`src/rtl/sequential_divider_if.sv`:
```
// sequential_divider_if: start/done handshake, operands and results of the divider
interface sequential_divider_if #(parameter int WIDTH = 32);
  logic             start;
  logic             signedOp;
  logic [WIDTH-1:0] a;
  logic [WIDTH-1:0] b;
  logic             busy;
  logic             done;
  logic [WIDTH-1:0] Q;
  logic [WIDTH-1:0] R;
  logic             divByZero;
  logic             overflow;
  modport master (output start, signedOp, a, b, input busy, done, Q, R, divByZero, overflow);
  modport slave (input start, signedOp, a, b, output busy, done, Q, R, divByZero, overflow);
endinterface

```
`src/rtl/sequential_divider.sv`:
```
// sequential_divider: restoring shift-and-subtract divider, one quotient bit per clock
module sequential_divider #(parameter int WIDTH = 32) (
  input logic clk,
  input logic rst_n,
  sequential_divider_if.slave dif
);
  localparam int CW = $clog2(WIDTH);
  typedef enum logic [1:0] {IDLE, RUN, FIX, DONE} state_t;
  state_t           state_q, state_d;
  logic [CW-1:0]    cnt_q, cnt_d;
  logic [WIDTH-1:0] rem_q, rem_d, quo_q, quo_d, div_q, div_d;
  logic             qneg_q, qneg_d, rneg_q, rneg_d, ovf_pend_q, ovf_pend_d;
  logic [WIDTH-1:0] q_q, q_d, r_q, r_d;
  logic             dbz_q, dbz_d, ovf_q, ovf_d;
  logic [WIDTH:0]   shifted, diff;
  logic             accept, neg_a, neg_b;
  assign shifted = {rem_q, quo_q[WIDTH-1]};
  assign diff    = shifted - {1'b0, div_q};
  assign accept  = dif.start && (state_q == IDLE || state_q == DONE);
  assign neg_a   = dif.signedOp & dif.a[WIDTH-1];
  assign neg_b   = dif.signedOp & dif.b[WIDTH-1];
  always_comb begin
    state_d    = state_q;
    cnt_d      = cnt_q;
    rem_d      = rem_q;
    quo_d      = quo_q;
    div_d      = div_q;
    qneg_d     = qneg_q;
    rneg_d     = rneg_q;
    ovf_pend_d = ovf_pend_q;
    q_d        = q_q;
    r_d        = r_q;
    dbz_d      = dbz_q;
    ovf_d      = ovf_q;
    if (accept && dif.b == '0) begin
      q_d     = '1;
      r_d     = dif.a;
      dbz_d   = 1'b1;
      ovf_d   = 1'b0;
      state_d = DONE;
    end else if (accept) begin
      quo_d      = neg_a ? -dif.a : dif.a;
      div_d      = neg_b ? -dif.b : dif.b;
      rem_d      = '0;
      cnt_d      = '0;
      qneg_d     = neg_a ^ neg_b;
      rneg_d     = neg_a;
      ovf_pend_d = dif.signedOp && dif.a == {1'b1, {(WIDTH-1){1'b0}}} && dif.b == '1;
      state_d    = RUN;
    end else if (state_q == RUN) begin
      // a borrow out of the trial subtract means the divisor did not fit: restore
      rem_d   = diff[WIDTH] ? shifted[WIDTH-1:0] : diff[WIDTH-1:0];
      quo_d   = {quo_q[WIDTH-2:0], ~diff[WIDTH]};
      cnt_d   = cnt_q + CW'(1);
      state_d = cnt_q == CW'(WIDTH-1) ? FIX : RUN;
    end else if (state_q == FIX) begin
      q_d     = qneg_q ? -quo_q : quo_q;
      r_d     = rneg_q ? -rem_q : rem_q;
      dbz_d   = 1'b0;
      ovf_d   = ovf_pend_q;
      state_d = DONE;
    end else if (state_q == DONE) begin
      state_d = IDLE;
    end
  end
  always_ff @(posedge clk) begin
    if (!rst_n) begin
      state_q    <= IDLE;
      cnt_q      <= '0;
      rem_q      <= '0;
      quo_q      <= '0;
      div_q      <= '0;
      qneg_q     <= 1'b0;
      rneg_q     <= 1'b0;
      ovf_pend_q <= 1'b0;
      q_q        <= '0;
      r_q        <= '0;
      dbz_q      <= 1'b0;
      ovf_q      <= 1'b0;
    end else begin
      state_q    <= state_d;
      cnt_q      <= cnt_d;
      rem_q      <= rem_d;
      quo_q      <= quo_d;
      div_q      <= div_d;
      qneg_q     <= qneg_d;
      rneg_q     <= rneg_d;
      ovf_pend_q <= ovf_pend_d;
      q_q        <= q_d;
      r_q        <= r_d;
      dbz_q      <= dbz_d;
      ovf_q      <= ovf_d;
    end
  end
  assign dif.busy      = state_q == RUN || state_q == FIX;
  assign dif.done      = state_q == DONE;
  assign dif.Q         = q_q;
  assign dif.R         = r_q;
  assign dif.divByZero = dbz_q;
  assign dif.overflow  = ovf_q;
endmodule
```
`src/flat_wrapper.sv`:
```
// flat-port wrapper written by rule: the top's interface ports become plain ports
module sequential_divider_flat 
#(parameter int WIDTH = 32)
  (clk, rst_n, dif_start, dif_signedOp, dif_a, dif_b, dif_busy, dif_done, dif_Q, dif_R, dif_divByZero, dif_overflow);
  sequential_divider_if #(.WIDTH(WIDTH)) dif_i ();
  input logic clk;
  input logic rst_n;
  input wire logic [$bits(dif_i.start)-1:0] dif_start;
  input wire logic [$bits(dif_i.signedOp)-1:0] dif_signedOp;
  input wire logic [$bits(dif_i.a)-1:0] dif_a;
  input wire logic [$bits(dif_i.b)-1:0] dif_b;
  output wire logic [$bits(dif_i.busy)-1:0] dif_busy;
  output wire logic [$bits(dif_i.done)-1:0] dif_done;
  output wire logic [$bits(dif_i.Q)-1:0] dif_Q;
  output wire logic [$bits(dif_i.R)-1:0] dif_R;
  output wire logic [$bits(dif_i.divByZero)-1:0] dif_divByZero;
  output wire logic [$bits(dif_i.overflow)-1:0] dif_overflow;
  assign dif_i.start = dif_start;
  assign dif_i.signedOp = dif_signedOp;
  assign dif_i.a = dif_a;
  assign dif_i.b = dif_b;
  assign dif_busy = dif_i.busy;
  assign dif_done = dif_i.done;
  assign dif_Q = dif_i.Q;
  assign dif_R = dif_i.R;
  assign dif_divByZero = dif_i.divByZero;
  assign dif_overflow = dif_i.overflow;
  sequential_divider #(.WIDTH(WIDTH)) u_core (.clk(clk), .rst_n(rst_n), .dif(dif_i));
endmodule
```
`config.mk`:
```
export PLATFORM = asap7
export DESIGN_NAME = sequential_divider_flat
export DESIGN_NICKNAME = d
export VERILOG_FILES = /design/src/rtl/sequential_divider_if.sv /design/src/rtl/sequential_divider.sv /design/src/flat_wrapper.sv
export SDC_FILE = /design/constraint.sdc
export NUM_CORES = 1
export LEC_CHECK = 0
export BUFFER_PORTS_ARGS = -buffer_cell BUFx2_ASAP7_75t_R
export CELL_PAD_IN_SITES_DETAIL_PLACEMENT = 1
export CELL_PAD_IN_SITES_GLOBAL_PLACEMENT = 1
export CORE_MARGIN = 1.5
export CORE_UTILIZATION = 35
export CORNER = TC
export DETAILED_ROUTE_END_ITERATION = 8
export PLACE_DENSITY = 0.72
export RECOVER_POWER = 100
export SLEW_MARGIN = 20
export SYNTH_ARGS = -nofsm -noshare
export SYNTH_HDL_FRONTEND = slang
export SYNTH_SLANG_ARGS = --single-unit
export TNS_END_PERCENT = 20
```
`constraint.sdc`:
```
# times in ps, capacitances in fF
create_clock -name clk -period 530 [get_ports clk]
set_input_delay 106 -clock clk [delete_from_list [all_inputs] [get_ports clk]]
set_output_delay 106 -clock clk [all_outputs]
set_load 5 [all_outputs]
```
`asap7_excerpts/config.mk`:
```
# From asap7/config.mk (excerpt)
# A value set with ?= is a default, which the design's own settings replace.
export DONT_USE_CELLS          = *x1p*_ASAP7* *xp*_ASAP7*
export DONT_USE_CELLS          += SDF* ICG*
export IO_PLACER_H             ?= M4
export IO_PLACER_V             ?= M5
export PLACE_DENSITY ?= 0.60
export MIN_ROUTING_LAYER       ?= M2
export MIN_CLK_ROUTING_LAYER   ?= M4
export MAX_ROUTING_LAYER       ?= M7
```
`asap7_excerpts/tech.lef`:
```
# From asap7/lef/asap7_tech_1x_201209.lef (excerpt)
LAYER M1
  TYPE ROUTING ;
  DIRECTION VERTICAL ;
  PITCH 0.036 ;
  WIDTH 0.018 ;
END M1
LAYER M2
  TYPE ROUTING ;
  DIRECTION HORIZONTAL ;
  WIDTH 0.018 ;
  PITCH 0.045 0.036 ;
END M2
LAYER M3
  TYPE ROUTING ;
  DIRECTION VERTICAL ;
  PITCH 0.036 ;
  WIDTH 0.018 ;
END M3
LAYER M4
  TYPE ROUTING ;
  DIRECTION HORIZONTAL ;
  PITCH 0.048 ;
  WIDTH 0.024 ;
END M4
LAYER M5
  TYPE ROUTING ;
  DIRECTION VERTICAL ;
  PITCH 0.048 ;
  WIDTH 0.024 ;
END M5
LAYER M6
  TYPE ROUTING ;
  DIRECTION HORIZONTAL ;
  PITCH 0.064 ;
  WIDTH 0.032 ;
END M6
LAYER M7
  TYPE ROUTING ;
  DIRECTION VERTICAL ;
  PITCH 0.064 ;
  WIDTH 0.032 ;
  TYPE ROUTING ;
  DIRECTION VERTICAL ;
END M7
# From asap7/lef/asap7sc7p5t_28_R_1x_220121a.lef (excerpt)
SITE asap7sc7p5t
  CLASS CORE ;
  SIZE 0.054 BY 0.270 ;
END asap7sc7p5t
```
`asap7_excerpts/setRC.tcl`:
```
# From asap7/setRC.tcl (excerpt)
# kohm/um and fF/um, for estimates until the routed wires are extracted.
set_layer_rc -layer M2 -resistance 4.62311E-02 -capacitance 1.84542E-01
set_layer_rc -layer M3 -resistance 3.63251E-02 -capacitance 1.53955E-01
set_layer_rc -layer M4 -resistance 2.03083E-02 -capacitance 1.89434E-01
set_layer_rc -layer M5 -resistance 1.93005E-02 -capacitance 1.71593E-01
set_layer_rc -layer M6 -resistance 1.18619E-02 -capacitance 1.76146E-01
set_layer_rc -layer M7 -resistance 1.25311E-02 -capacitance 1.47030E-01
set_wire_rc -signal -resistance 3.23151E-02 -capacitance 1.73323E-01
set_wire_rc -clock -resistance 5.13971E-02 -capacitance 1.44549E-01
```
`asap7_excerpts/cells.lib`:
```
/* An excerpt, not the whole library; the values are those that the flow read. It holds, for a
   selection of cell families, the type with the most total area after synthesis of run 1. Some
   cells of the worst setup path after synthesis of run 1 are included. Delay tables are given for
   some arcs of that path. Where several tables fit an arc's edges, the slowest sets its delay;
   tables that set no delay on this path are left out. All files have the units and conditions of
   the first. Other cells, attributes and tables are omitted. */
/* asap7/lib/NLDM/asap7sc7p5t_AO_RVT_TT_nldm_211120.lib.gz */
library (asap7sc7p5t_AO_RVT_TT_nldm_211120) {
  delay_model : table_lookup;
  capacitive_load_unit (1,ff);
  leakage_power_unit : "1pW";
  time_unit : "1ps";
  voltage_unit : "1V";
  input_threshold_pct_fall : 50;
  input_threshold_pct_rise : 50;
  nom_temperature : 25;
  nom_voltage : 0.7;
  output_threshold_pct_fall : 50;
  output_threshold_pct_rise : 50;
  slew_lower_threshold_pct_fall : 10;
  slew_lower_threshold_pct_rise : 10;
  slew_upper_threshold_pct_fall : 90;
  slew_upper_threshold_pct_rise : 90;
  operating_conditions (PVT_0P7V_25C) {
    process : 1;
    temperature : 25;
    voltage : 0.7;
  }
  lu_table_template (delay_template_7x7_x1) {
    variable_1 : input_net_transition;
    variable_2 : total_output_net_capacitance;
  }
  cell (AO21x1_ASAP7_75t_R) {
    area : 0.08748;
    leakage_power () {
      value : 121.333;
    }
    pin (Y) {
      direction : output;
      function : "(A1 * A2) + (B)";
    }
    pin (A1) {
      direction : input;
      capacitance : 0.556025;
    }
    pin (A2) {
      direction : input;
      capacitance : 0.57002;
    }
    pin (B) {
      direction : input;
      capacitance : 0.570737;
    }
  }
  cell (AO32x1_ASAP7_75t_R) {
    area : 0.11664;
    pin (Y) {
      direction : output;
      function : "(A1 * A2 * A3) + (B1 * B2)";
      timing () {
        related_pin : "A3";
        timing_sense : positive_unate;
        timing_type : combinational;
        when : "(A1 * A2 * B1 * !B2)";
        cell_rise (delay_template_7x7_x1) {
          index_1 ("5, 10, 20, 40, 80, 160, 320");
          index_2 ("0.72, 1.44, 2.88, 5.76, 11.52, 23.04, 46.08");
          values ( \
            "23.019, 26.7841, 33.2755, 45.1144, 68.019, 113.479, 204.242", \
            "24.0355, 27.7982, 34.2898, 46.131, 69.0381, 114.501, 205.263", \
            "25.7983, 29.5538, 36.0521, 47.8987, 70.8029, 116.276, 207.04", \
            "28.7988, 32.5942, 39.1622, 51.0518, 73.9808, 119.45, 210.213", \
            "33.3005, 37.2153, 43.8717, 55.961, 78.8958, 124.38, 215.181", \
            "39.5613, 43.6876, 50.5169, 62.6435, 85.6988, 131.285, 222.218", \
            "46.8478, 51.3698, 58.552, 70.9686, 94.1542, 139.777, 231.121" \
          );
        }
      }
    }
    pin (A1) {
      direction : input;
      capacitance : 0.502399;
    }
    pin (A2) {
      direction : input;
      capacitance : 0.416872;
    }
    pin (A3) {
      direction : input;
      capacitance : 0.465327;
    }
    pin (B1) {
      direction : input;
      capacitance : 0.443051;
    }
    pin (B2) {
      direction : input;
      capacitance : 0.401133;
    }
  }
}
/* asap7/lib/NLDM/asap7sc7p5t_OA_RVT_TT_nldm_211120.lib.gz */
library (asap7sc7p5t_OA_RVT_TT_nldm_211120) {
  cell (OA21x2_ASAP7_75t_R) {
    area : 0.10206;
    leakage_power () {
      value : 177.822;
    }
    pin (Y) {
      direction : output;
      function : "(A1 * B) + (A2 * B)";
    }
    pin (A1) {
      direction : input;
      capacitance : 0.554684;
    }
    pin (A2) {
      direction : input;
      capacitance : 0.584891;
    }
    pin (B) {
      direction : input;
      capacitance : 0.572654;
    }
  }
}
/* asap7/lib/NLDM/asap7sc7p5t_SEQ_RVT_TT_nldm_220123.lib */
library (asap7sc7p5t_SEQ_RVT_TT_nldm_220123) {
  cell (DFFHQNx1_ASAP7_75t_R) {
    area : 0.2916;
    leakage_power () {
      value : 229.737;
    }
    pin (QN) {
      direction : output;
      function : "IQN";
    }
    pin (CLK) {
      direction : input;
      capacitance : 0.474736;
    }
    pin (D) {
      direction : input;
      capacitance : 0.558822;
    }
    ff (IQN,IQNN) {
      clocked_on : "CLK";
      next_state : "!D";
    }
  }
}
/* asap7/lib/NLDM/asap7sc7p5t_SIMPLE_RVT_TT_nldm_211120.lib.gz */
library (asap7sc7p5t_SIMPLE_RVT_TT_nldm_211120) {
  lu_table_template (delay_template_7x7_x1) {
    variable_1 : input_net_transition;
    variable_2 : total_output_net_capacitance;
  }
  cell (OR3x1_ASAP7_75t_R) {
    area : 0.08748;
    pin (Y) {
      direction : output;
      function : "(A) + (B) + (C)";
      timing () {
        related_pin : "C";
        timing_sense : positive_unate;
        timing_type : combinational;
        cell_fall (delay_template_7x7_x1) {
          index_1 ("5, 10, 20, 40, 80, 160, 320");
          index_2 ("0.72, 1.44, 2.88, 5.76, 11.52, 23.04, 46.08");
          values ( \
            "27.9606, 31.5357, 37.4773, 47.77, 66.8839, 104.335, 178.991", \
            "29.074, 32.6708, 38.621, 48.8835, 68.0187, 105.477, 180.134", \
            "31.1625, 34.7543, 40.6799, 50.9759, 70.111, 107.56, 182.219", \
            "34.8504, 38.4776, 44.4442, 54.7112, 73.8859, 111.315, 185.969", \
            "40.131, 43.9123, 50.0861, 60.5315, 79.814, 117.305, 191.944", \
            "47.9471, 51.9898, 58.5046, 69.3361, 88.8213, 126.511, 201.259", \
            "60.1479, 64.6324, 71.6151, 82.9485, 102.859, 140.383, 215.225" \
          );
        }
      }
    }
    pin (A) {
      direction : input;
      capacitance : 0.591509;
    }
    pin (B) {
      direction : input;
      capacitance : 0.553062;
    }
    pin (C) {
      direction : input;
      capacitance : 0.553348;
    }
  }
  cell (XNOR2x2_ASAP7_75t_R) {
    area : 0.16038;
    leakage_power () {
      value : 236.537;
    }
    pin (Y) {
      direction : output;
      function : "(A * B) + (!A * !B)";
    }
    pin (A) {
      direction : input;
      capacitance : 0.972655;
    }
    pin (B) {
      direction : input;
      capacitance : 0.940348;
    }
  }
}
```
## Word-level counts from Yosys, hierarchy flattened

Cells that the tools add are included.

| operators by class | value |
|---|---|
| $add $sub $neg | 6 |
| equal/unequal tests | 8 |
| mux-type cells | 29 |
| bitwise operators | 8 |
| reduce and logical (&&, ||, !) cells | 16 |

Operators with widths:

| operator | number |
|---|---|
| $mux W32 | 17 |
| $neg A32 Y32 | 4 |
| $eq A32 B32 Y1 const B | 2 |
| $sub A33 B32 Y33 | 1 |
| $logic_not A32 Y1 | 1 |
| $mux W2 | 6 |
| $mux W5 | 2 |
| $reduce_and A3 Y1 | 2 |
| $add A5 B1 Y5 const B | 1 |
| $eq A5 B5 Y1 const B | 1 |
| $not A1 Y1 | 5 |
| $reduce_bool A5 Y1 | 1 |
| $eq A2 B2 Y1 const B | 2 |
| $logic_and A1 B1 Y1 | 4 |
| $mux W1 | 4 |
| $reduce_and A2 Y1 | 2 |
| $reduce_bool A2 Y1 | 2 |
| $and A1 B1 Y1 | 2 |
| $eq A2 B1 Y1 const B | 1 |
| $logic_not A2 Y1 | 1 |
| $logic_or A1 B1 Y1 | 2 |
| $ne A2 B1 Y1 const B | 1 |
| $ne A2 B2 Y1 const B | 1 |
| $reduce_or A2 Y1 | 1 |
| $xor A1 B1 Y1 | 1 |

| word-level totals | value |
|---|---|
| flip-flop bits (word level) | 172 |
| output and inout bits | 68 |
| word-level logic and storage cells | 79 |

## Depth between registers and ports, before layout

Gate-level depths: netlist of run 1.

| depth | value |
|---|---|
| word-level depth | 6 |
| mapped depth | 15 |
| gate-level depth less buffers | 13 |

## Least setup slack after synthesis of run 1

OpenSTA, ideal clock, no wires.

| path | value |
|---|---|
| path type | input port to flip-flop |
| start | input port dif_b[12] |
| end | register u_core.rem_q[16] |
| library setup time | 20.5 ps |
| arrival | 504.5 ps |
| setup slack | 5.0 ps |
| cell stages on the path | 10 |
| cell sequence | OR4x1 OR5x1 OR4x1 OR4x1 OR3x1 OAI21x1 AND2x2 BUFx2 BUFx2 AO32x1 |

| on the way | value |
|---|---|
| word-level cells in the longest chain between the ends | 4 |

Ends and longest elaborated chain:

| what | RTL line | text |
|---|---|---|
| start, declared | flat_wrapper.sv:11 | `input wire logic [$bits(dif_i.b)-1:0] dif_b;` |
| $logic_not A32 Y1 | sequential_divider.sv:35 | `if (accept && dif.b == '0) begin` |
| $logic_and A1 B1 Y1 | sequential_divider.sv:35 |  |
| $not A1 Y1 (no line) | n/a |  |
| $reduce_and A2 Y1 (no line) | n/a |  |
| end signal, assigned | sequential_divider.sv:83 | `rem_q <= rem_d;` |
| end, declared | sequential_divider.sv:11 | `logic [WIDTH-1:0] rem_q, rem_d, quo_q, quo_d, div_q, div_d;` |

Every way passes these cells.
A chain may end at the register's enable or synchronous reset.

## Final worst setup path of run 1

| path | value |
|---|---|
| start | register u_core.div_q[0] |
| end | register u_core.rem_q[9] |

| on the way | value |
|---|---|
| word-level cells in the longest chain between the ends | 4 |

Ends and longest elaborated chain:

| what | RTL line | text |
|---|---|---|
| start, declared | sequential_divider.sv:11 |  |
| start signal, assigned | sequential_divider.sv:85 | `div_q <= div_d;` |
| $sub A33 B32 Y33 | sequential_divider.sv:18 | `assign diff = shifted - {1'b0, div_q};` |
| $mux W32 | sequential_divider.sv:52 | `rem_d = diff[WIDTH] ? shifted[WIDTH-1:0] : diff[WIDTH-1:0];` |
| $mux W32 | sequential_divider.sv:50 | `end else if (state_q == RUN) begin` |
| $mux W32 | sequential_divider.sv:41 | `end else if (accept) begin` |

Every way passes these cells. The select of a mux whose other input is x is not followed.

## Cells and area after synthesis of run 1, for the excerpt's cell types

Instances and area:

| cell type | number | total area (um^2) |
|---|---|---|
| DFFHQNx1 | 172 | 50.155 |
| XNOR2x2 | 125 | 20.048 |
| OA21x2 | 129 | 13.166 |
| AO21x1 | 117 | 10.235 |
| AO32x1 | 59 | 6.882 |
| OR3x1 | 78 | 6.823 |
| types not in the excerpt (30) | 852 | 80.205 |
| all cells | 1,532 | 187.513 |

## Cell delays on the worst setup path before layout of run 1

OpenSTA, ideal clock, no wires.

| launch | value |
|---|---|
| path type | input port to flip-flop |
| input arrival | 106.0 ps |

Arcs:

| cell type | pins | transitions | slew at the input (ps) | fanout | load capacitance (fF) | cell delay (ps) | arrival at the output (ps) |
|---|---|---|---|---|---|---|---|
| OR4x1 | D to Y | fall to fall | 0.0 | 2 | 1.60 | 40.5 | 146.5 |
| OR5x1 | E to Y | fall to fall | 20.3 | 2 | 1.07 | 50.6 | 197.1 |
| OR4x1 | C to Y | fall to fall | 18.8 | 4 | 2.18 | 46.3 | 243.4 |
| OR4x1 | D to Y | fall to fall | 24.1 | 7 | 3.92 | 54.9 | 298.3 |
| OR3x1 | C to Y | fall to fall | 35.4 | 5 | 3.90 | 47.2 | 345.5 |
| OAI21x1 | A2 to Y | fall to rise | 32.8 | 9 | 6.25 | 39.4 | 384.9 |
| AND2x2 | B to Y | rise to rise | 62.2 | 3 | 1.34 | 32.7 | 417.5 |
| BUFx2 | A to Y | rise to rise | 13.0 | 10 | 5.16 | 28.0 | 445.6 |
| BUFx2 | A to Y | rise to rise | 26.4 | 10 | 5.50 | 32.8 | 478.3 |
| AO32x1 | A3 to Y | rise to rise | 28.0 | 1 | 0.56 | 26.2 | 504.5 |

| end of the path | value |
|---|---|
| arrival | 504.5 ps |
| required time | 509.5 ps |
| setup slack | 5.0 ps |

==> flow_summary.yaml, run 1 <==
worst_hold_path:
  holdPathEnd: "u_core.div_q[18]"
  whs_path_depth: 3
  holdCritStartpoint: "dif_b[18]"
  hold_path_class: "input pin to flip-flop"
floorplan:
  rows: 85
  dieArea_um2: 683.6
  ios: 136
  chipWidth_um: 26.15
  dieHeight_um: 26.15
  start_util_pct: 35.35
  core_um2: 530.4
pwr:
  p_leak_uw: 0.2109
  sw_frac_of_total_pct: 35.26
  clkPwrFrac_pct: 24.7
  ir_drop_v: 0.003574
  comb_power_share_pct: 50.4
  pwr-share-seq_pct: 24.9
  internal_power_uw: 1255
  p_switching_uw: 683.6
  p_per_area_nw_per_um2: 9182
cts:
  ctsResizeCount: 0
  cts_tree: "built"
  ctsRootBufferMaster: "BUFx8"
  ctsHoldBuffers: 0
  htreeDepth: 4
  cts_setup_buffers: 0
  cts_sinks: 172
  cts_buffer_depth: 2
  clk_transition_reported_paths_ps: 14
  numCtsBuffers: 17
  insertion_delay_ps: 83
critical_path:
  crit_path_end_kind: "flip-flop"
  r2r_end: "u_core.rem_q[9]"
  worstRegToRegCells: 14
  path_class: "flip-flop to flip-flop"
  worstPathCellList: "INVx1 -> NAND2x1 -> FAx1 -> NOR2x1 -> MAJx2 -> OA21x2 -> OR2x2 -> AO211x2 -> AND2x2 -> OR4x1 -> BUFx2 -> AO21x1 -> XNOR2x2 -> AO32x1"
  slowest_delay_ps: 59
  cp_slowest_cell: "DFFHQNx1"
  cp-start-kind: "flip-flop"
  critPathRequiredTime_ps: 595
  cp_max_fo: 7
  r2r_start: "u_core.div_q[0]"
  r2r_setup_slack_ps: 20
  arrival_ps: 575
detailed_routing:
  drt.antenna.violating_nets: 0
  routed_via_density: 7.917
  routedWlPerCell_um: 2.624
  vias: 14678
  drtIter0Drc: 351
  dr.pass1.iters: 4
  wl_m2_um: 2102
  dr_wl_m3_um: 2295
  drcViolationCount: 0
  wl_um: 4864
  routed-wl-m4_um: 354
finish:
  postLayoutCellArea_um2: 211.2
  num-nets-final: 1740
  fill_cells: 3244
  post_route_cells_drive_above_1_share_pct: 47.39
  diodes: 0
  final_cell_count_no_fill: 1854
  area_growth_pct: 12.61
grt:
  grt_max_degree: 73
  grt_pass1_wl_um: 7299
  grt_overflow: 0
  grtUsageTotal_pct: 8.497
  first_global_vias: 13418
outcome:
  status: "complete, no violations"
timing:
  finalHoldViolations: 0
  fin_worst_skew_ps: 8.066
  timing.fmax_mhz: 1961
  setup_tns_ps: 0
  max_slew_margin_pct: 34.04
  drv_slew: 0
  setup_violations: 0
  worst_slack_ps: 20.05
  finalCritPeriodShare_pct: 96.22
  tightest_slew_ps: 211.1
  fin_crit_ps: 509.9
  hold-worst-slack_ps: 60.16
  rsz0062_at_grt: "no"
logic_synthesis:
  syn_inst: 1532
  syn-num-nets: 1601
  synth_compound_area_share_pct: 28.70
  avgSynthCellArea_um2: 0.1224
  synth-simple-area-share_pct: 20.84
  synth-seq-cells: 172
  synth.distinct_cells: 36
  yosysSeqAreaShare_pct: 26.75
  ys_warn_count: 1
  synthesis.area_um2: 187.5
  synth_xor_area_share_pct: 15.05
  synth_comb_area_leader: "compound AO/OA/AOI/OAI gates"
  synth_fa_ha_area_share_pct: 1.578
placement:
  placed_area_um2: 203.4
  dp.cells: 1822
  place_hpwl_um: 3871
  place.port_buffers: 135
  place_ws_ps: 2.045
  gp_congestion: 0.5744
job:
  drv_cap: 0
## power by group through the flow
stage	Combinational [µW]	Sequential (µW)	Clock (µW)
floorplan	863	476	0
global placement	965	493	0
detailed placement	974	494	0
CTS	977	483	482
global route	1020	485	496
finish	977	483	479
## final cells by class
class	count	area (µm²)	share of cell area, %
clock buffer	23	7.013	3.321
clock inverter	9	1.837	0.8700
inverter	135	5.905	2.796
multi-input combinational	1124	124.0	58.73
sequential	172	50.16	23.75
tap	170	4.957	2.348
timing repair buffer	221	17.28	8.182
## layer usage
metal  vias up  track usage [%]
M2        8300            20.40
M3         632            16.82
M4          78            2.031
M7           -                0
M6           0                0
M5           2            1.999
M1        5666                -
## critical path, delay by kind of cell, from the launching register on
kind	cells	cell delay, ps
buffers and inverters	2	59
AOI/OAI and AO/OA	4	107
adders and majority gates	2	83
xor gates and xnor gates	1	28
and+or+nand+nor	5	150
DFF	1	59
## metrics by stage
stage / total power, µW / util [%]
after floorplan: 1339 / -
after global placement: 1458 / 38.35
after detailed placement: 1468 / 38.35
after CTS: 1942 / 40.02
after global routing: 1997 / 39.81
final: 1939 / 39.81
## registers in the layout, indices dropped and copies added (netlist names)
register	flops
u_core.dif.Q	32
u_core.dif.R	32
u_core.div_q	32
u_core.quo_q	32
u_core.rem_q	32
u_core.cnt_q	5
u_core.state_q	2
u_core.dif.divByZero	1
u_core.dif.overflow	1
u_core.ovf_pend_q	1
u_core.qneg_q	1
u_core.rneg_q	1
## placed cells by master (no fill, tap or decap), drive strengths merged, types with 17 or more instances in the layout
master,n
AND2,92
AND3,66
AND4,19
AO21,117
AO32,59
AOI21,17
BUF,244
DFFHQN,172
INV,140
MAJ,21
NAND2,98
NOR2,40
OA21,129
OA211,97
OAI21,34
OR2,20
OR3,78
XNOR2,125
XOR2,51
## cells by family after synthesis
logic type,count (synthesis)
AOI/OAI and AO/OA,490
xor gates and xnor gates,176
adders and majority gates,22
buffers and inverters,236
DFF,172
and+or+nand+nor,436
## cell usage after synthesis, drive strengths merged
cell    instances  area, µm²
DFFHQN        172      50.16
INV           135      5.905
OA21          129      13.17
XNOR2         125      20.05
AO21          117      10.24
BUF           101      7.377
NAND2          98      8.631
OA211          97      11.31
AND2           92      8.048
OR3            78      6.823
AND3           66      5.774
AO32           59      6.882
XOR2           51      8.179
NOR2           40      3.499
OAI21          34      3.966
MAJ            21      2.756
OR2            20      1.750
AND4           19      1.939
AOI21          17      1.983
AND5            9      1.050
AO221           9      1.312
AOI211          8      1.400
OR4             8     0.8165
OR5             5     0.5832
AOI221          4     0.8165
OA22            4     0.5832
AO211           3     0.6998
AO22            3     0.3937
AOI22           3     0.4374
AO222           1     0.1750
AO31            1     0.2333
FA              1     0.2041
NOR3            1     0.1604
OA31            1     0.2187
## how the worst max path moves through the flow
stage	start	to
global placement	dif_b[12]	u_core.cnt_q[2]
detailed placement	dif_b[12]	u_core.cnt_q[2]
floorplan	dif_b[12]	u_core.rem_q[16]
CTS	u_core.div_q[0]	u_core.rem_q[31]
global route	u_core.div_q[0]	u_core.rem_q[31]
finish	u_core.div_q[0]	u_core.rem_q[9]
Note: power is estimated with default switching activity, not from simulation.
==> inputs of run 2 (changes only) <==
- CAP_MARGIN: not set -> 10
- CORE_ASPECT_RATIO: not set -> 0.8
==> flow_summary.yaml, run 2 (synthesized netlist as in run 1, its figures left out) <==
outcome:
  status: "complete, no violations"
floorplan:
  dieHeight_um: 23.70
  start_util_pct: 35.33
  core_um2: 530.8
  dieArea_um2: 684.5
  ios: 136
  rows: 76
  chipWidth_um: 28.88
cts:
  cts_tree: "built"
  cts_setup_buffers: 0
  numCtsBuffers: 17
  ctsResizeCount: 0
  ctsHoldBuffers: 0
  cts_buffer_depth: 2
  clk_transition_reported_paths_ps: 15
  ctsRootBufferMaster: "BUFx8"
  htreeDepth: 4
  cts_sinks: 172
  insertion_delay_ps: 82
critical_path:
  r2r_setup_slack_ps: 20
  path_class: "flip-flop to flip-flop"
  worstRegToRegCells: 14
  r2r_start: "u_core.div_q[0]"
  cp_max_fo: 7
  arrival_ps: 574
  critPathRequiredTime_ps: 594
  crit_path_end_kind: "flip-flop"
  cp-start-kind: "flip-flop"
  r2r_end: "u_core.rem_q[7]"
finish:
  post_route_cells_drive_above_1_share_pct: 47.29
  postLayoutCellArea_um2: 211.1
  num-nets-final: 1736
  diodes: 0
  final_cell_mix: "DFFHQNx1, BUFx2, INVx1, OA21x2, XNOR2x2"
  area_growth_pct: 12.58
  final_common_cell: "DFFHQNx1"
  fin_util_pct: 39.77
timing:
  setup_violations: 0
  fin_crit_ps: 510.2
  rsz0062_at_grt: "no"
  finalHoldViolations: 0
  timing.fmax_mhz: 1960
  tightest_slew_ps: 217.7
  worst_slack_ps: 19.83
  setup_tns_ps: 0
  fin_worst_skew_ps: 7.245
  finalCritPeriodShare_pct: 96.26
  max_slew_margin_pct: 31.96
  drv_slew: 0
pwr:
  sw_frac_of_total_pct: 34.27
  p_leak_uw: 0.2111
  comb_power_share_pct: 49.7
  p_switching_uw: 676.1
  internal_power_uw: 1297
  ir_drop_v: 0.003485
  clkPwrFrac_pct: 25.8
  p_per_area_nw_per_um2: 9346
  pwr-share-seq_pct: 24.5
detailed_routing:
  drcViolationCount: 0
  wl_um: 5105
  routedWlPerCell_um: 2.730
  drt.antenna.violating_nets: 0
  routed_via_density: 7.971
  dr.pass1.iters: 4
  vias: 14906
  drtIter0Drc: 334
placement:
  place_ws_ps: -8.572
  place_hpwl_um: 4025
  place.port_buffers: 135
  placed_area_um2: 203.6
  gp_congestion: 0.5860
worst_hold_path:
  holdPathEnd: "u_core.dif.Q[27]"
  holdCritStartpoint: "u_core.dif.Q[27]"
  hold_path_class: "flip-flop to flip-flop"
  whs_path_depth: 1
grt:
  grt_overflow: 0
  first_global_vias: 13878
  grt_pass1_wl_um: 7683
  grt_max_degree: 64
  grtUsageTotal_pct: 8.813
job:
  drv_cap: 0
## run 2: changes by cell type in the layout (fill, tap and decap cells not counted), sizes merged
cell,change
BUF,+1
CKINVDC,-4
INV,-2
## run 2: power groups by stage
| stage | Combinational, µW | Clock [µW] | Sequential [µW] |
|---|---|---|---|
| after floorplan | 863 | 0 | 476 |
| after global placement | 967 | 0 | 494 |
| after detailed placement | 976 | 0 | 494 |
| after CTS | 979 | 512 | 483 |
| after global routing | 1010 | 525 | 485 |
| final | 981 | 510 | 483 |
## run 2: how the worst max path moves through the flow
stage / endpoint / start / slack [ps]
floorplan: u_core.rem_q[16] / dif_b[12] / 5
global placement: u_core.cnt_q[2] / dif_b[12] / 0.8
detailed placement: u_core.cnt_q[2] / dif_b[12] / -9
CTS: u_core.rem_q[4] / u_core.div_q[0] / 30
global route: u_core.rem_q[9] / u_core.div_q[0] / 6
finish: u_core.rem_q[7] / u_core.div_q[0] / 20
## run 2: layer usage
| layer | up-vias | global-route usage, % | share of wire, % | routed length (µm) |
|---|---|---|---|---|
| M4 | 117 | 2.732 | 8.5 | 432 |
| M1 | 5657 | - | - | - |
| M2 | 8429 | 21.02 | 42 | 2120 |
| M5 | 0 | 1.854 | 3.0 | 151 |
| M6 | 0 | 0 | 0 | 0 |
| M7 | - | 0 | 0 | 0 |
| M3 | 703 | 17.29 | 47 | 2400 |
## run 2: through the flow
step	hold WS, ps	total power, µW	instances
after floorplan	58.63	1339	1532
after detailed placement	62.83	1470	1839
final	62.34	1973	1870
after global routing	59.56	2025	1870
after CTS	58.82	1974	1870
after global placement	62.06	1461	1839
## run 2: layout make-up
class | instances | area, µm²
clock buffers | 28 | 8.325
well taps | 191 | 5.570
repair buffers | 217 | 16.83
clock inverters | 3 | 0.2479
flip-flops and latches | 172 | 50.16
multi-input cells | 1124 | 124.1
fillers | 3282 | 319.7
inverters | 135 | 5.905
## run 2: worst max-delay path, cell delays in order (launching register included)
cell	delay (ps)
DFFHQNx1	53
INVx1	24
NAND2x1	16
FAx1	45
NOR2x1	23
MAJx2	36
OA21x2	26
OR2x2	28
AO211x2	32
AND2x2	28
OR4x1	58
BUFx2	40
AO21x1	26
XNOR2x2	29
AO32x1	23
==> inputs of run 3 (changes only) <==
- RECOVER_POWER: 100 -> 25
- REMOVE_ABC_BUFFERS: not set -> 1
==> flow_summary.yaml, run 3 (synthesized netlist as in run 1, its figures left out) <==
outcome:
  status: "complete, no violations"
timing:
  rsz0062_at_grt: "no"
  finalCritPeriodShare_pct: 95.80
  worst_slack_ps: 22.24
  tightest_slew_ps: 210.9
  timing.fmax_mhz: 1969
  fin_worst_skew_ps: 7.093
  finalHoldViolations: 0
  max_slew_margin_pct: 34.10
  setup_violations: 0
  drv_slew: 0
  fin_crit_ps: 507.8
critical_path:
  slowest_delay_ps: 62
  cp-start-kind: "flip-flop"
  cp_max_fo: 8
  r2r_end: "u_core.rem_q[28]"
  path_buf_inv: 1
  crit_family: "simple AND/OR/NAND/NOR gates"
  cp_slowest_cell: "DFFHQNx1"
  crit_path_end_kind: "flip-flop"
  worstRegToRegCells: 13
  r2r_setup_slack_ps: 22
  worstPathCellList: "INVx1 -> NAND2x1 -> FAx1 -> NOR2x1 -> MAJx2 -> OA21x2 -> OR2x2 -> AO211x2 -> AND2x2 -> OR4x1 -> NAND2x1 -> AND2x2 -> AO21x1"
  critPathRequiredTime_ps: 595
  path_class: "flip-flop to flip-flop"
  arrival_ps: 573
  r2r_start: "u_core.div_q[0]"
pwr:
  p_switching_uw: 678.8
  pwr-share-seq_pct: 25.5
  clkPwrFrac_pct: 22.6
  ir_drop_v: 0.003834
  comb_power_share_pct: 51.9
  internal_power_uw: 1219
  p_leak_uw: 0.2125
  p_per_area_nw_per_um2: 8980
  sw_frac_of_total_pct: 35.77
finish:
  final_cell_mix: "DFFHQNx1, BUFx2, INVx1, OA21x2, XNOR2x2"
  fill_cells: 3272
  final_cell_count_no_fill: 1877
  area_growth_pct: 12.69
  post_route_cells_drive_above_1_share_pct: 47.51
  final_common_cell: "DFFHQNx1"
  num-nets-final: 1742
  diodes: 0
floorplan:
  dieArea_um2: 684.5
  start_util_pct: 35.33
  chipWidth_um: 28.88
  ios: 136
  rows: 76
  core_um2: 530.8
  dieHeight_um: 23.70
cts:
  numCtsBuffers: 17
  ctsResizeCount: 0
  htreeDepth: 4
  cts_sinks: 172
  ctsHoldBuffers: 0
  ctsRootBufferMaster: "BUFx8"
  cts_tree: "built"
  cts_buffer_depth: 2
  cts_setup_buffers: 0
  clk_transition_reported_paths_ps: 13
  insertion_delay_ps: 82
placement:
  dp.cells: 1845
  place_ws_ps: -8.297
  place_hpwl_um: 3930
  gp_congestion: 0.5745
  place.port_buffers: 135
grt:
  grt_overflow: 0
  first_global_vias: 13331
  grt_max_degree: 98
  grtUsageTotal_pct: 8.448
  grt_pass1_wl_um: 7382
detailed_routing:
  routed_via_density: 7.944
  vias: 14911
  routedWlPerCell_um: 2.616
  drcViolationCount: 0
  drt.antenna.violating_nets: 0
  drtIter0Drc: 283
  wl_um: 4910
  dr.pass1.iters: 4
worst_hold_path:
  holdCritStartpoint: "dif_b[18]"
  holdPathEnd: "u_core.div_q[18]"
  hold_path_class: "input pin to flip-flop"
  whs_path_depth: 3
job:
  drv_cap: 0
run 3: final cells by class:
class                   count  area (µm²)  share of cell area (%)
multi-input cells        1124       124.1                   58.72
repair buffers            223       18.47                   8.742
inverters                 135       5.905                   2.794
clock buffers              24       6.255                   2.960
well taps                 191       5.570                   2.636
flip-flops and latches    172       50.16                   23.74
clock inverters             8      0.8748                  0.4140
run 3: worst reg2reg max path, stage by stage (launching register included):
cell and delay [ps]:
DFFHQNx1 62, INVx1 23, NAND2x1 16, FAx1 47, NOR2x1 25, MAJx2 36
OA21x2 26, OR2x2 27, AO211x2 27, AND2x2 24, OR4x1 60, NAND2x1 57
AND2x2 40, AO21x1 22
run 3: how the worst max path moves through the flow:
| stage | start | endpoint | slack [ps] | cells past startpoint |
|---|---|---|---|---|
| 2_1_floorplan | dif_b[12] | u_core.quo_q[20] | -215 | 9 |
| 3_3_place_gp | dif_b[12] | u_core.cnt_q[2] | -3 | 12 |
| 3_5_place_dp | dif_b[12] | u_core.rem_q[17] | -8 | 12 |
| 4_1_cts | u_core.div_q[0] | u_core.rem_q[23] | 30 | 13 |
| 5_1_grt | u_core.div_q[0] | u_core.rem_q[28] | 14 | 13 |
| 6_report | u_core.div_q[0] | u_core.rem_q[28] | 22 | 13 |
run 3: routing by layer:
layer / vias up / track usage (%) / wire length (µm)
M1: 5670 / - / -
M2: 8396 / 21.69 / 2201
M3: 749 / 15.55 / 2172
M4: 96 / 2.614 / 435
M5: 0 / 1.411 / 100
M6: 0 / 0 / 0
M7: - / 0 / 0
run 3: metrics by stage:
step / instance area (µm²) / hold WS, ps / total power [µW] / utilization, % / setup TNS (ps)
floorplan: 180.1 / 59.01 / 1317 / - / -15325
global placement: 204.2 / 62.23 / 1461 / 38.47 / -19.02
detailed placement: 204.2 / 62.58 / 1470 / 38.47 / -176.1
CTS: 211.3 / 54.51 / 1896 / 39.81 / 0
global route: 211.3 / 56.87 / 1954 / 39.81 / 0
finish: 211.3 / 60.77 / 1898 / 39.81 / 0
run 3: power groups by stage:
| stage | registers, µW | logic [µW] | clock network [µW] |
|---|---|---|---|
| floorplan | 491 | 826 | 0 |
| finish | 483 | 985 | 430 |
| global placement | 493 | 968 | 0 |
| global route | 485 | 1020 | 446 |
| detailed placement | 494 | 977 | 0 |
| CTS | 482 | 981 | 433 |
